### src/rtl/frame_capture_controller.sv
// Frame capture controller: arms on start_i and waits for the end of vertical
// blanking. It then writes each valid camera pixel to consecutive frame-RAM
// addresses, and closes the frame on a full pixel count or on the next vsync.
// Optional build macro: FRAME_CAPTURE_COUNT_EN adds the 16-bit frame_count_o.
module frame_capture_controller #(
    parameter int unsigned FRAME_WIDTH  = 320,
    parameter int unsigned FRAME_HEIGHT = 240,
    parameter int unsigned DATA_WIDTH   = 12,
    parameter int unsigned ADDR_WIDTH   = 17
) (
    input  logic                  clk_i,
    input  logic                  reset_i,
    input  logic                  start_i,
    input  logic                  continuous_i,
    input  logic                  vsync_i,
    input  logic                  pixel_valid_i,
    input  logic [DATA_WIDTH-1:0] pixel_data_i,
    output logic                  write_en_o,
    output logic [ADDR_WIDTH-1:0] write_address_o,
    output logic [DATA_WIDTH-1:0] write_data_o,
    output logic                  busy_o,
    output logic                  frame_done_o,
    output logic                  frame_short_o
`ifdef FRAME_CAPTURE_COUNT_EN
    ,
    output logic [15:0]           frame_count_o
`endif
);

    localparam int unsigned FRAME_PIXELS = FRAME_WIDTH * FRAME_HEIGHT;
    localparam logic [ADDR_WIDTH-1:0] LAST_ADDR = ADDR_WIDTH'(FRAME_PIXELS - 1);

    typedef enum logic [1:0] {
        ST_IDLE    = 2'd0,
        ST_ARMED   = 2'd1,
        ST_CAPTURE = 2'd2,
        ST_DONE    = 2'd3
    } state_t;

    state_t                  r_state;
    logic                    r_vsync;
    logic [ADDR_WIDTH-1:0]   r_count;

    logic                    w_vsync_fall;
    logic                    w_vsync_rise;
    logic                    w_accept;
    logic                    w_last_pixel;
    logic                    w_frame_end;

    // vsync edges against the previous-cycle copy; a pixel is taken only while capturing
    assign w_vsync_fall = r_vsync & ~vsync_i;
    assign w_vsync_rise = ~r_vsync & vsync_i;
    assign w_accept     = (r_state == ST_CAPTURE) & pixel_valid_i;
    assign w_last_pixel = w_accept & (r_count == LAST_ADDR);
    assign w_frame_end  = (r_state == ST_CAPTURE) & (w_last_pixel | w_vsync_rise);

    // Capture FSM with registered RAM-write and status outputs
    always_ff @(posedge clk_i) begin
        if (reset_i) begin
            r_state         <= ST_IDLE;
            r_vsync         <= 1'b0;
            r_count         <= '0;
            write_en_o      <= 1'b0;
            write_address_o <= '0;
            write_data_o    <= '0;
            busy_o          <= 1'b0;
            frame_done_o    <= 1'b0;
            frame_short_o   <= 1'b0;
        end else begin
            r_vsync      <= vsync_i;
            write_en_o   <= 1'b0;
            frame_done_o <= 1'b0;

            case (r_state)
                ST_IDLE: begin
                    // a vsync edge here is deliberately ignored; only start_i arms
                    if (start_i) begin
                        r_state <= ST_ARMED;
                        busy_o  <= 1'b1;
                    end else begin
                        busy_o  <= 1'b0;
                    end
                end

                ST_ARMED: begin
                    busy_o <= 1'b1;
                    if (w_vsync_fall) begin
                        r_state <= ST_CAPTURE;
                        r_count <= '0;
                    end
                end

                ST_CAPTURE: begin
                    busy_o <= 1'b1;
                    // a pixel coincident with the closing vsync edge is still written
                    if (w_accept) begin
                        write_en_o      <= 1'b1;
                        write_address_o <= r_count;
                        write_data_o    <= pixel_data_i;
                        // hold at the last address so it can never wrap
                        if (!w_last_pixel) begin
                            r_count <= r_count + ADDR_WIDTH'(1);
                        end
                    end
                    if (w_frame_end) begin
                        r_state       <= ST_DONE;
                        frame_done_o  <= 1'b1;
                        frame_short_o <= ~w_last_pixel;
                    end
                end

                ST_DONE: begin
                    if (continuous_i) begin
                        r_state <= ST_ARMED;
                        busy_o  <= 1'b1;
                    end else begin
                        r_state <= ST_IDLE;
                        busy_o  <= 1'b0;
                    end
                end

                default: begin
                    r_state <= ST_IDLE;
                    busy_o  <= 1'b0;
                end
            endcase
        end
    end

`ifdef FRAME_CAPTURE_COUNT_EN
    // Completed-frame counter, stepping with each frame_done_o pulse and wrapping at 16 bits
    always_ff @(posedge clk_i) begin
        if (reset_i) begin
            frame_count_o <= '0;
        end else if (w_frame_end) begin
            frame_count_o <= frame_count_o + 16'd1;
        end
    end
`endif

endmodule

### config.mk
export PLATFORM = asap7
export DESIGN_NAME = frame_capture_controller
export DESIGN_NICKNAME = d
export VERILOG_FILES = /design/src/rtl/frame_capture_controller.sv
export SDC_FILE = /design/constraint.sdc
export NUM_CORES = 1
export LEC_CHECK = 0
export ABC_AREA = 1
export BUFFER_PORTS_ARGS = -buffer_cell BUFx2_ASAP7_75t_R
export CAP_MARGIN = 20
export CORE_UTILIZATION = 55
export CORNER = WC
export DETAILED_ROUTE_END_ITERATION = 10
export PLACE_DENSITY = 0.88
export SYNTH_ARGS = -nofsm -noshare
export SYNTH_HDL_FRONTEND = slang
export SYNTH_SLANG_ARGS = --single-unit
### constraint.sdc
# times in ps, capacitances in fF
create_clock -name clk_i -period 960 [get_ports clk_i]
set_input_delay 192 -clock clk_i [delete_from_list [all_inputs] [get_ports clk_i]]
set_output_delay 192 -clock clk_i [all_outputs]
set_load 1 [all_outputs]
; ---- Word-level counts from Yosys, hierarchy flattened
; Cells that the tools add are included.
[word_totals]
register_bits = 53
in_bits = 18
out_inout_bits = 33
wordCells = 51
[classes]
n_addsub = 1
n_eq_ne = 9
mux = 14
bitwise_logic = 10
reduce_logical = 8
[op_table]
columns = op, count
row1 = 17-bit two-way mux, 3
row2 = 17-bit one-hot mux with 2 select lines, 1
row3 = "17-bit by 1-bit adder with 17-bit output, second input constant", 1
row4 = "17-bit == test, second input constant", 1
row5 = "2-bit inequality test, second input constant", 5
row6 = 2-bit one-hot mux with 4 select lines, 1
row7 = 2-bit two-way mux, 3
row8 = 1-bit AND, 5
row9 = 1-bit two-way mux, 5
row10 = "2-bit == test, second input constant", 2
row11 = 1-bit inverter, 4
row12 = 2-bit AND reduction, 2
row13 = 4-bit AND reduction, 1
row14 = 2-bit OR reduction, 2
row15 = 1-bit one-hot mux with 3 select lines, 1
row16 = 3-bit AND reduction, 1
row17 = "2-bit by 1-bit == test with 1-bit output, second input constant", 1
row18 = 2-bit zero test, 1
row19 = 2-bit nonzero test, 1
row20 = 1-bit bitwise OR, 1

; ---- Longest topological paths before layout
; Gate-level depths: netlist (run 1).
[depth]
word_depth = 7
depth_mapped = 10

; ---- Worst setup path after synthesis (run 1)
; OpenSTA, ideal clock, no wires.
[synth_timing]
kind = input to register
start = in vsync_i
end = reg r_count[14]
arrival_time_ps = 440.8
setup_slack_ps = 489.5
cell_stages = 9
n_path_buf = 2
path_cell_list = INVx1 -> AND4x1 -> OR2x2 -> BUFx6f -> NAND2x2 -> BUFx12f -> NOR2x2 -> AOI21x1 -> NOR2x2
[synth_between]
elab_chain_len = 4
[synth_lines]
columns = element, line_no
row1 = from (decl), 15  ; input logic vsync_i,
row2 = 1-bit inverter, 51  ; assign w_vsync_fall = r_vsync & ~vsync_i;
row3 = 1-bit AND, 51
row4 = 2-bit inequality test (no line), -
row5 = 4-bit AND reduction (no line), -
row6 = to (signal assigned), 102  ; r_count <= r_count + ADDR_WIDTH'(1);
row7 = to (decl), 42  ; logic [ADDR_WIDTH-1:0] r_count;
; Every way passes these cells.
; A chain may end at the register's enable or synchronous reset.

; ---- Worst setup path after layout (run 1)
[layout_timing]
start = reg r_state[1]
end = reg r_count[12]
[layout_between]
elab_chain_len = 5
elab_cells_between_ends = 10
classes_between = 5 x eq/ne / 1 x mux / 2 x bitwise / 2 x reduce/logical
[layout_lines]
columns = element, line_no
row1 = from (decl), 40  ; state_t r_state;
row2 = from (signal assigned), 60  ; r_state <= ST_IDLE;
row3 = from (signal assigned), 78  ; r_state <= ST_ARMED;
row4 = from (signal assigned), 88  ; r_state <= ST_CAPTURE;
row5 = 2-bit == test, "53, 74"
row6 = 1-bit AND, 53  ; assign w_accept = (r_state == ST_CAPTURE) & pixel_valid_i;
row7 = 1-bit AND, 54  ; assign w_last_pixel = w_accept & (r_count == LAST_ADDR);
row8 = 2-bit inequality test (no line), -
row9 = 4-bit AND reduction (no line), -
; Several ways; a longest one is shown, not always the timed one.

==> flow_metrics.py, run 1 <==
metrics = {
    "placement": {
        "gp_congestion": 0.511,
        "portBuffers": 50,
        "dp.cells": 430,
        "hpwlAfterDp_um": 537,
    },
    "synthesis": {
        "ys_ff_latch": 53,
        "avgSynthCellArea_um2": 0.123,
        "synth_ff_type": "DFFHQNx1",
        "yosysSeqAreaShare_pct": 37.9,
        "synth-simple-area-share_pct": 26.1,
        "syn_area_um2": 40.8,
        "synth_top_cell_area_share_pct": 37.9,
        "synth_comb_area_leader": "simple AND/OR/NAND/NOR gates",
        "synth_common_cells": "INVx1, OA21x2, DFFHQNx1",
        "synthXorXnorAreaFrac_pct": 1.18,
        "ys_async_sr_fraction_pct": 0,
        "synth_most_common_cell": "INVx1",
        "synth_fa_ha_area_share_pct": 0,
        "syn_nets": 349,
        "synth-compound-area-share_pct": 24.2,
        "synth_area_leader_cell": "DFFHQNx1",
        "synth.distinct_cells": 27,
        "ys.warnings.count": 1,
        "synth_cells": 331,
        "synth.area.top_cells": "DFFHQNx1, OA21x2, INVx1",
    },
    "global_route": {
        "grt_overflow": 0,
        "grt_first_pass_wirelength_um": 1180,
        "grt_max_degree": 34,
        "grt_pass1_vias": 2731,
        "grt_usage_pct": 8.00,
    },
    "route": {
        "highest_layer": "M5",
        "vias_per_cell": 6.23,
        "drc": 0,
        "wl_per_cell_um": 1.63,
        "wl_m4_um": 77,
        "drt_pass1_iterations": 3,
        "first_iter_violations": 45,
        "ant_nets": 0,
        "wl_m2_um": 277,
        "route.m3.wl_um": 347,
        "totalWireLength_um": 716,
        "num_vias": 2729,
    },
    "outcome": {
        "status": "completed",
    },
    "cells_and_area": {
        "multi_input_area_um2": 21.0,
        "area_growth_pct": 14.3,
        "antennaDiodeCount": 0,
        "n_fill_cell": 369,
        "nNetsFinal": 393,
        "fin_cells": 438,
        "drive_gt1_share_pct": 37.8,
        "final-seq-area_um2": 15.5,
    },
    "pwr": {
        "leakagePower_nw": 586,
        "powerDensity_nw_per_um2": 2220,
        "ir_worst_vdd_mv": 0.913,
        "total_power_w": 0.000104,
    },
    "cts": {
        "clk_pin_slew_ps": 85,
        "clockBufferDepth": 2,
        "clkLatencyLatePin_ps": 93,
        "cts.sink_count": 53,
        "cts_buffers": 5,
        "cts_setup_buffers": 0,
        "post_cts_resized": 0,
        "h-tree-depth": 2,
        "root_buffer": "BUFx2",
        "cts_hold_buffers": 0,
        "cts_tree": "built",
    },
    "flow_run": {
        "drv_cap": 0,
    },
    "sta": {
        "maxSlewHeadroom_pct": 38.2,
        "tns_ps": 0,
        "fmax_mhz": 1720,
        "fin_crit_sh_pct": 60.6,
        "finalMaxSlewViolations": 0,
        "hold_viol": 0,
        "finClkSkew_ps": 12.2,
        "setup_violations": 0,
        "grt_setup_unrepaired": "false",
        "period_needed_ps": 582,
        "worst_pin_slew_ps": 198,
    },
    "floorplan": {
        "core_area_um2": 71.4,
        "initial_core_util_pct": 57.1,
        "rows": 31,
        "die_h_um": 10.6,
        "io_pins": 51,
        "fp.dieW_um": 10.6,
        "die-area_um2": 113,
    },
    "setup_path": {
        "worstSetupStartpointType": "flop",
        "rr_worst_depth": 8,
        "cp.required_ps": 1028,
        "crit_type": "flop to flop",
        "worstPathMaxFanout": 33,
        "worstPathArrival_ps": 650,
        "cp-end-kind": "flop",
    },
    "hold_path": {
        "hold_class": "flop to flop",
        "holdPathStages": 1,
    },
}
==> layer usage <==
| metal | track usage (%) | vias up |
|---|---|---|
| M1 | - | 1124 |
| M2 | 17.6 | 1451 |
| M3 | 16.9 | 136 |
| M4 | 2.36 | 18 |
| M5 | 1.77 | 0 |
| M6 | 0 | 0 |
| M7 | 0 | - |
==> critical path, stage by stage, from the launching register on <==
cell	delay [ps]
DFFHQNx1	119
INVx2	33
NAND3x2	92
NOR2x1	78
NAND3x2	63
NAND2x2	65
INVx4	50
NAND2x1	23
AOI21x1	18
==> through the flow <==
step | hold WS [ps] | util [%] | area [µm²] | worst slack [ps]
3_5_place_dp | 90.3 | 63.0 | 45.0 | 312
2_1_floorplan | 86.5 | - | 40.8 | 490
6_report | 83.2 | 65.3 | 46.6 | 378
3_3_place_gp | 88.7 | 63.0 | 45.0 | 323
5_1_grt | 86.3 | 65.3 | 46.6 | 356
4_1_cts | 83.1 | 65.3 | 46.6 | 386
==> layout make-up <==
class                   count  area share, %
inverters                  66           6.38
repair buffers             52           8.13
multi-input cells         197           45.0
well taps                  62           3.88
clock buffers               7           2.66
clock inverters             1          0.751
flip-flops and latches     53           33.2
==> final timing paths <==
check | to | startpoint | slack [ps]
setup / recovery | r_count[12] | r_state[1] | 378
hold / removal | write_address_o[1] | r_count[1] | 83
setup reg to reg | r_count[12] | r_state[1] | 378
hold reg to reg | write_address_o[1] | r_count[1] | 83
==> flip-flops by register name (all words and copies together), names as in the netlist <==
register,flops
frame_done_o,1
r_count,17
frame_short_o,1
write_en_o,1
r_vsync,1
write_address_o,17
busy_o,1
r_state,2
write_data_o,12
==> cells in the final DEF (no fill, tap or decap), drive strengths merged, types with 7 or more instances in the layout <==
| cell | count |
|---|---|
| NOR2 | 30 |
| AO21 | 8 |
| NAND2 | 33 |
| BUF | 59 |
| INV | 66 |
| NAND3 | 14 |
| AOI21 | 20 |
| AND2 | 9 |
| OA21 | 55 |
| DFFHQN | 53 |
| OAI21 | 7 |
==> kinds of logic (layout without fill, tap and decap cells) <==
| kind of cell | after synthesis | count (layout) |
|---|---|---|
| DFF | 53 | 53 |
| buffers and inverters | 81 | 126 |
| AOI/OAI and AO/OA | 93 | 93 |
| xor gates and xnor gates | 3 | 3 |
| and+or+nand+nor | 101 | 101 |
==> where the power goes <==
group / total, W / leakage, nW / internal (W) / switching [W]
Clock: 0.0000400 / 26.9 / 0.0000216 / 0.0000184
Combinational: 0.0000101 / 424 / 0.00000466 / 0.00000504
Sequential: 0.0000535 / 134 / 0.0000527 / 0.000000659
Note: power is estimated with default switching activity, not from simulation.
==> run 2, diff against run 1 <==
==> constraint.sdc (replaced) <==
# times in ps, capacitances in fF
create_clock -name clk_i -period 570 [get_ports clk_i]
set_input_delay 114 -clock clk_i [delete_from_list [all_inputs] [get_ports clk_i]]
set_output_delay 114 -clock clk_i [all_outputs]
set_load 1 [all_outputs]
==> flow_metrics.py, run 2 (synthesized netlist as in run 1, its figures left out) <==
metrics = {
    "cells_and_area": {
        "final_common_cell": "INVx1",
        "antennaDiodeCount": 0,
        "top_regs": "r_count (17), write_address_o (17), write_data_o (12)",
        "drive_gt1_share_pct": 37.9,
        "nNetsFinal": 394,
        "fin_cells": 439,
        "mostFrequentLayoutCells": "INVx1, BUFx2, OA21x2, DFFHQNx1, NAND2x1",
        "area_growth_pct": 13.3,
    },
    "global_route": {
        "grt_usage_pct": 7.74,
        "grt_pass1_vias": 2534,
        "m3_usage_pct": 15.2,
        "grt_overflow": 0,
        "grt_first_pass_wirelength_um": 1140,
        "busiest_layer": "M2",
        "m2_usage_pct": 17.8,
        "use_m4_pct": 2.72,
        "grt_max_degree": 33,
    },
    "pwr": {
        "total_power_w": 0.000164,
        "leakagePower_nw": 581,
        "powerDensity_nw_per_um2": 3540,
        "ir_worst_vdd_mv": 1.34,
    },
    "sta": {
        "fin_crit_sh_pct": 83.8,
        "fmax_mhz": 2090,
        "finalMaxSlewViolations": 0,
        "worst_pin_slew_ps": 170,
        "grt_setup_unrepaired": "false",
        "maxSlewHeadroom_pct": 47.0,
        "hold_viol": 0,
        "tns_ps": 0,
        "setup_violations": 0,
        "finClkSkew_ps": 11.5,
        "period_needed_ps": 478,
    },
    "setup_path": {
        "worstPathMaxFanout": 15,
        "rr_worst_depth": 8,
        "crit_type": "flop to flop",
        "worstSetupStartpointType": "flop",
        "cp-end-kind": "flop",
        "worstPathArrival_ps": 548,
        "cp.required_ps": 640,
    },
    "route": {
        "ant_nets": 0,
        "wl_per_cell_um": 1.56,
        "first_iter_violations": 46,
        "vias_per_cell": 6.19,
        "drc": 0,
        "drt_pass1_iterations": 2,
        "num_vias": 2718,
        "totalWireLength_um": 687,
    },
    "hold_path": {
        "holdPathStages": 3,
        "hold_class": "input pin to flop",
    },
    "floorplan": {
        "die_h_um": 10.6,
        "io_pins": 51,
        "rows": 31,
        "fp.dieW_um": 10.6,
        "die-area_um2": 113,
        "initial_core_util_pct": 57.1,
        "core_area_um2": 71.4,
    },
    "placement": {
        "portBuffers": 50,
        "hpwlAfterDp_um": 519,
        "gp_congestion": 0.511,
        "dp.cells": 431,
    },
    "cts": {
        "cts_hold_buffers": 0,
        "root_buffer": "BUFx2",
        "clkLatencyLatePin_ps": 90,
        "clk_pin_slew_ps": 79,
        "cts_setup_buffers": 0,
        "h-tree-depth": 2,
        "cts_tree": "built",
        "clockBufferDepth": 2,
        "cts_buffers": 5,
        "post_cts_resized": 0,
        "cts.sink_count": 53,
    },
    "flow_run": {
        "drv_cap": 0,
    },
    "outcome": {
        "status": "completed",
    },
}
## run 2: routing by layer
layer,wire (µm),part of all wire [%]
M3,317,46
M7,0,0
M4,81,12
M2,271,39
M6,0,0
M5,17,2.5
## run 2: where the power goes
part	internal (W)	switching [W]	total, W	leakage (nW)
Clock	0.0000279	0.0000289	0.0000568	21.0
Sequential	0.0000887	0.00000113	0.0000899	134
Combinational	0.00000791	0.00000841	0.0000167	426
## run 2: critical path, stage by stage, from the launching register on
cell      delay [ps]
DFFHQNx1         114
NOR2x2            41
NAND2x2           37
NOR2x2            40
NAND3x2           33
NAND2x2           74
INVx4             50
AO21x1            47
NOR2x1            15
## run 2: worst paths after layout
check / endpoint / slack, ps / startpoint
setup / recovery: r_count[1] / 92 / r_count[0]
hold / removal: r_vsync / 45 / vsync_i
setup reg to reg: r_count[1] / 92 / r_count[0]
hold reg to reg: write_address_o[1] / 83 / r_count[1]
## run 2: area by class of cell
cell class | count | area (µm²)
multi-input combinational | 197 | 21.0
tap | 62 | 1.81
timing repair buffer | 53 | 3.86
sequential | 53 | 15.5
clock buffer | 7 | 1.01
fill | 372 | 25.2
inverter | 66 | 2.97
clock inverter | 1 | 0.117
## run 2: per-stage QoR
step / area (µm²) / setup slack (ps) / util [%] / hold slack (ps)
after floorplan: 40.8 / 159 / - / 86.5
after global placement: 45.1 / 107 / 63.1 / 90.1
after detailed placement: 45.1 / 100 / 63.1 / 91.6
after CTS: 46.2 / 94.0 / 64.7 / 42.5
after global routing: 46.2 / 72.6 / 64.7 / 42.3
final: 46.2 / 92.4 / 64.7 / 44.6
==> run 3, diff against run 2 <==
--- a/config.mk
+++ b/config.mk
@@ -5,13 +5,13 @@
 export SDC_FILE = /design/constraint.sdc
 export NUM_CORES = 1
 export LEC_CHECK = 0
-export ABC_AREA = 1
+export ABC_AREA = 0
 export BUFFER_PORTS_ARGS = -buffer_cell BUFx2_ASAP7_75t_R
 export CAP_MARGIN = 20
 export CORE_UTILIZATION = 55
 export CORNER = WC
 export DETAILED_ROUTE_END_ITERATION = 10
-export PLACE_DENSITY = 0.88
+export PLACE_DENSITY = 0.89
 export SYNTH_ARGS = -nofsm -noshare
 export SYNTH_HDL_FRONTEND = slang
 export SYNTH_SLANG_ARGS = --single-unit
==> constraint.sdc (replaced) <==
# times in ps, capacitances in fF
create_clock -name clk_i -period 490 [get_ports clk_i]
set_input_delay 98 -clock clk_i [delete_from_list [all_inputs] [get_ports clk_i]]
set_output_delay 98 -clock clk_i [all_outputs]
set_load 1 [all_outputs]
==> flow_metrics.py, run 3 <==
metrics = {
    "outcome": {
        "status": "completed",
    },
    "cells_and_area": {
        "final-seq-area_um2": 15.5,
        "multi_input_area_um2": 15.7,
        "drive_gt1_share_pct": 42.1,
        "area_growth_pct": 7.74,
        "antennaDiodeCount": 0,
        "mostFrequentLayoutCells": "BUFx2, DFFHQNx1, INVx1, OA211x2, NAND2x1",
        "n_fill_cell": 352,
        "top_regs": "r_count (17), write_address_o (17), write_data_o (12)",
        "final_common_cell": "BUFx2",
        "nNetsFinal": 329,
    },
    "synthesis": {
        "synth_top_cell_area_share_pct": 41.7,
        "synth_area_leader_cell": "DFFHQNx1",
        "synth_most_common_cell": "DFFHQNx1",
        "ys_async_sr_fraction_pct": 0,
        "ys.warnings.count": 1,
        "synth-compound-area-share_pct": 21.2,
        "synth_comb_area_leader": "compound AO/OA/AOI/OAI gates",
        "synth_ff_type": "DFFHQNx1",
        "synth-simple-area-share_pct": 20.8,
        "ys_ff_latch": 53,
        "syn_area_um2": 37.1,
        "synth.distinct_cells": 31,
        "synth.area.top_cells": "DFFHQNx1, OA211x2, BUFx2",
        "synth_cells": 292,
        "synth_fa_ha_area_share_pct": 0,
        "synthXorXnorAreaFrac_pct": 0.432,
        "synth_common_cells": "DFFHQNx1, INVx1, BUFx2",
        "yosysSeqAreaShare_pct": 41.7,
        "avgSynthCellArea_um2": 0.127,
        "syn_nets": 310,
    },
    "cts": {
        "cts_hold_buffers": 0,
        "post_cts_resized": 0,
        "cts.sink_count": 53,
        "root_buffer": "BUFx2",
        "h-tree-depth": 2,
        "cts_setup_buffers": 0,
        "clockBufferDepth": 2,
        "clk_pin_slew_ps": 68,
        "cts_buffers": 5,
        "cts_tree": "built",
        "clkLatencyLatePin_ps": 87,
    },
    "setup_path": {
        "worstPathArrival_ps": 525,
        "worstSetupStartpointType": "flop",
        "cp-end-kind": "flop",
        "cp.required_ps": 555,
        "worstPathMaxFanout": 8,
        "crit_type": "flop to flop",
    },
    "global_route": {
        "grt_pass1_vias": 2287,
        "grt_overflow": 0,
        "grt_max_degree": 45,
        "grt_usage_pct": 7.22,
        "grt_first_pass_wirelength_um": 967,
    },
    "pwr": {
        "powerDensity_nw_per_um2": 4050,
        "leakagePower_nw": 522,
        "ir_worst_vdd_mv": 1.11,
    },
    "hold_path": {
        "hold_class": "input pin to flop",
    },
    "sta": {
        "hold_viol": 0,
        "fmax_mhz": 2180,
        "finClkSkew_ps": 10.1,
        "finalMaxSlewViolations": 0,
        "worst_pin_slew_ps": 178,
        "period_needed_ps": 460,
        "setup_violations": 0,
        "fin_crit_sh_pct": 93.8,
        "grt_setup_unrepaired": "false",
        "tns_ps": 0,
        "whs_ps": 20.1,
        "maxSlewHeadroom_pct": 44.5,
    },
    "floorplan": {
        "fp.dieW_um": 10.2,
        "initial_core_util_pct": 56.2,
        "rows": 30,
        "die-area_um2": 104,
        "io_pins": 51,
        "die_h_um": 10.2,
        "core_area_um2": 66.0,
    },
    "placement": {
        "hpwlAfterDp_um": 437,
        "portBuffers": 50,
        "gp_congestion": 0.510,
    },
    "route": {
        "num_vias": 2437,
        "drt_pass1_iterations": 4,
        "first_iter_violations": 74,
        "totalWireLength_um": 588,
        "vias_per_cell": 6.57,
        "ant_nets": 0,
        "drc": 0,
        "wl_per_cell_um": 1.58,
    },
    "flow_run": {
        "drv_cap": 0,
    },
}
[run 3: final timing paths]
| check | from | end | slack [ps] | cells after the start |
|---|---|---|---|---|
| setup reg to reg | r_state[1] | r_count[6] | 30 | 5 |
| hold reg to reg | write_address_o[12] | write_address_o[12] | 90 | 1 |
| setup / recovery | r_state[1] | r_count[6] | 30 | 5 |
| hold / removal | reset_i | r_state[1] | 20 | 2 |
[run 3: metrics by stage]
| stage | area (µm²) | std cells | total power [W] | setup WS (ps) | util (%) |
|---|---|---|---|---|---|
| 3_3_place_gp | 39.3 | 364 | 0.000120 | 54.5 | 59.6 |
| 6_report | 40.0 | 371 | 0.000162 | 30.3 | 60.5 |
| 3_5_place_dp | 39.3 | 364 | 0.000120 | 50.3 | 59.6 |
| 5_1_grt | 40.0 | 371 | 0.000167 | 21.3 | 60.5 |
| 4_1_cts | 40.0 | 371 | 0.000163 | 35.3 | 60.5 |
| 2_1_floorplan | 37.1 | 292 | 0.000117 | 45.3 | - |
[run 3: cell families (layout without fill, tap and decap cells)]
logic type,Yosys count,count (layout)
AOI/OAI and AO/OA,65,65
buffers and inverters,92,111
xor gates and xnor gates,1,1
DFF,53,53
and+or+nand+nor,81,81
[run 3: power by group]
part / leakage (nW) / switching (W) / total, W / internal (W)
clock: 10.0 / 0.0000302 / 0.0000460 / 0.0000157
combinational: 377 / 0.00000595 / 0.0000123 / 0.00000596
sequential: 134 / 0.00000109 / 0.000104 / 0.000102
[run 3: layout make-up]
cell class,instances,share of cell area (%)
well taps,60,4.38
clock buffers,6,1.42
repair buffers,61,11.2
flip-flops and latches,53,38.7
clock inverters,1,0.182
multi-input cells,147,39.4
inverters,43,4.81
[run 3: per-layer routing]
metal	wire, µm	track usage [%]	up-vias
M1	-	-	981
M2	205	14.7	1275
M3	287	14.9	137
M4	49	2.56	44
M5	46	3.04	0
M6	0	0	0
M7	0	0	-
[run 3: worst max-delay path, cell delays in order (launching register included)]
cell and delay (ps):
DFFHQNx1 129, INVx4 29, OR4x1 89, AO32x1 92
OR4x1 75, AOI221x1 25
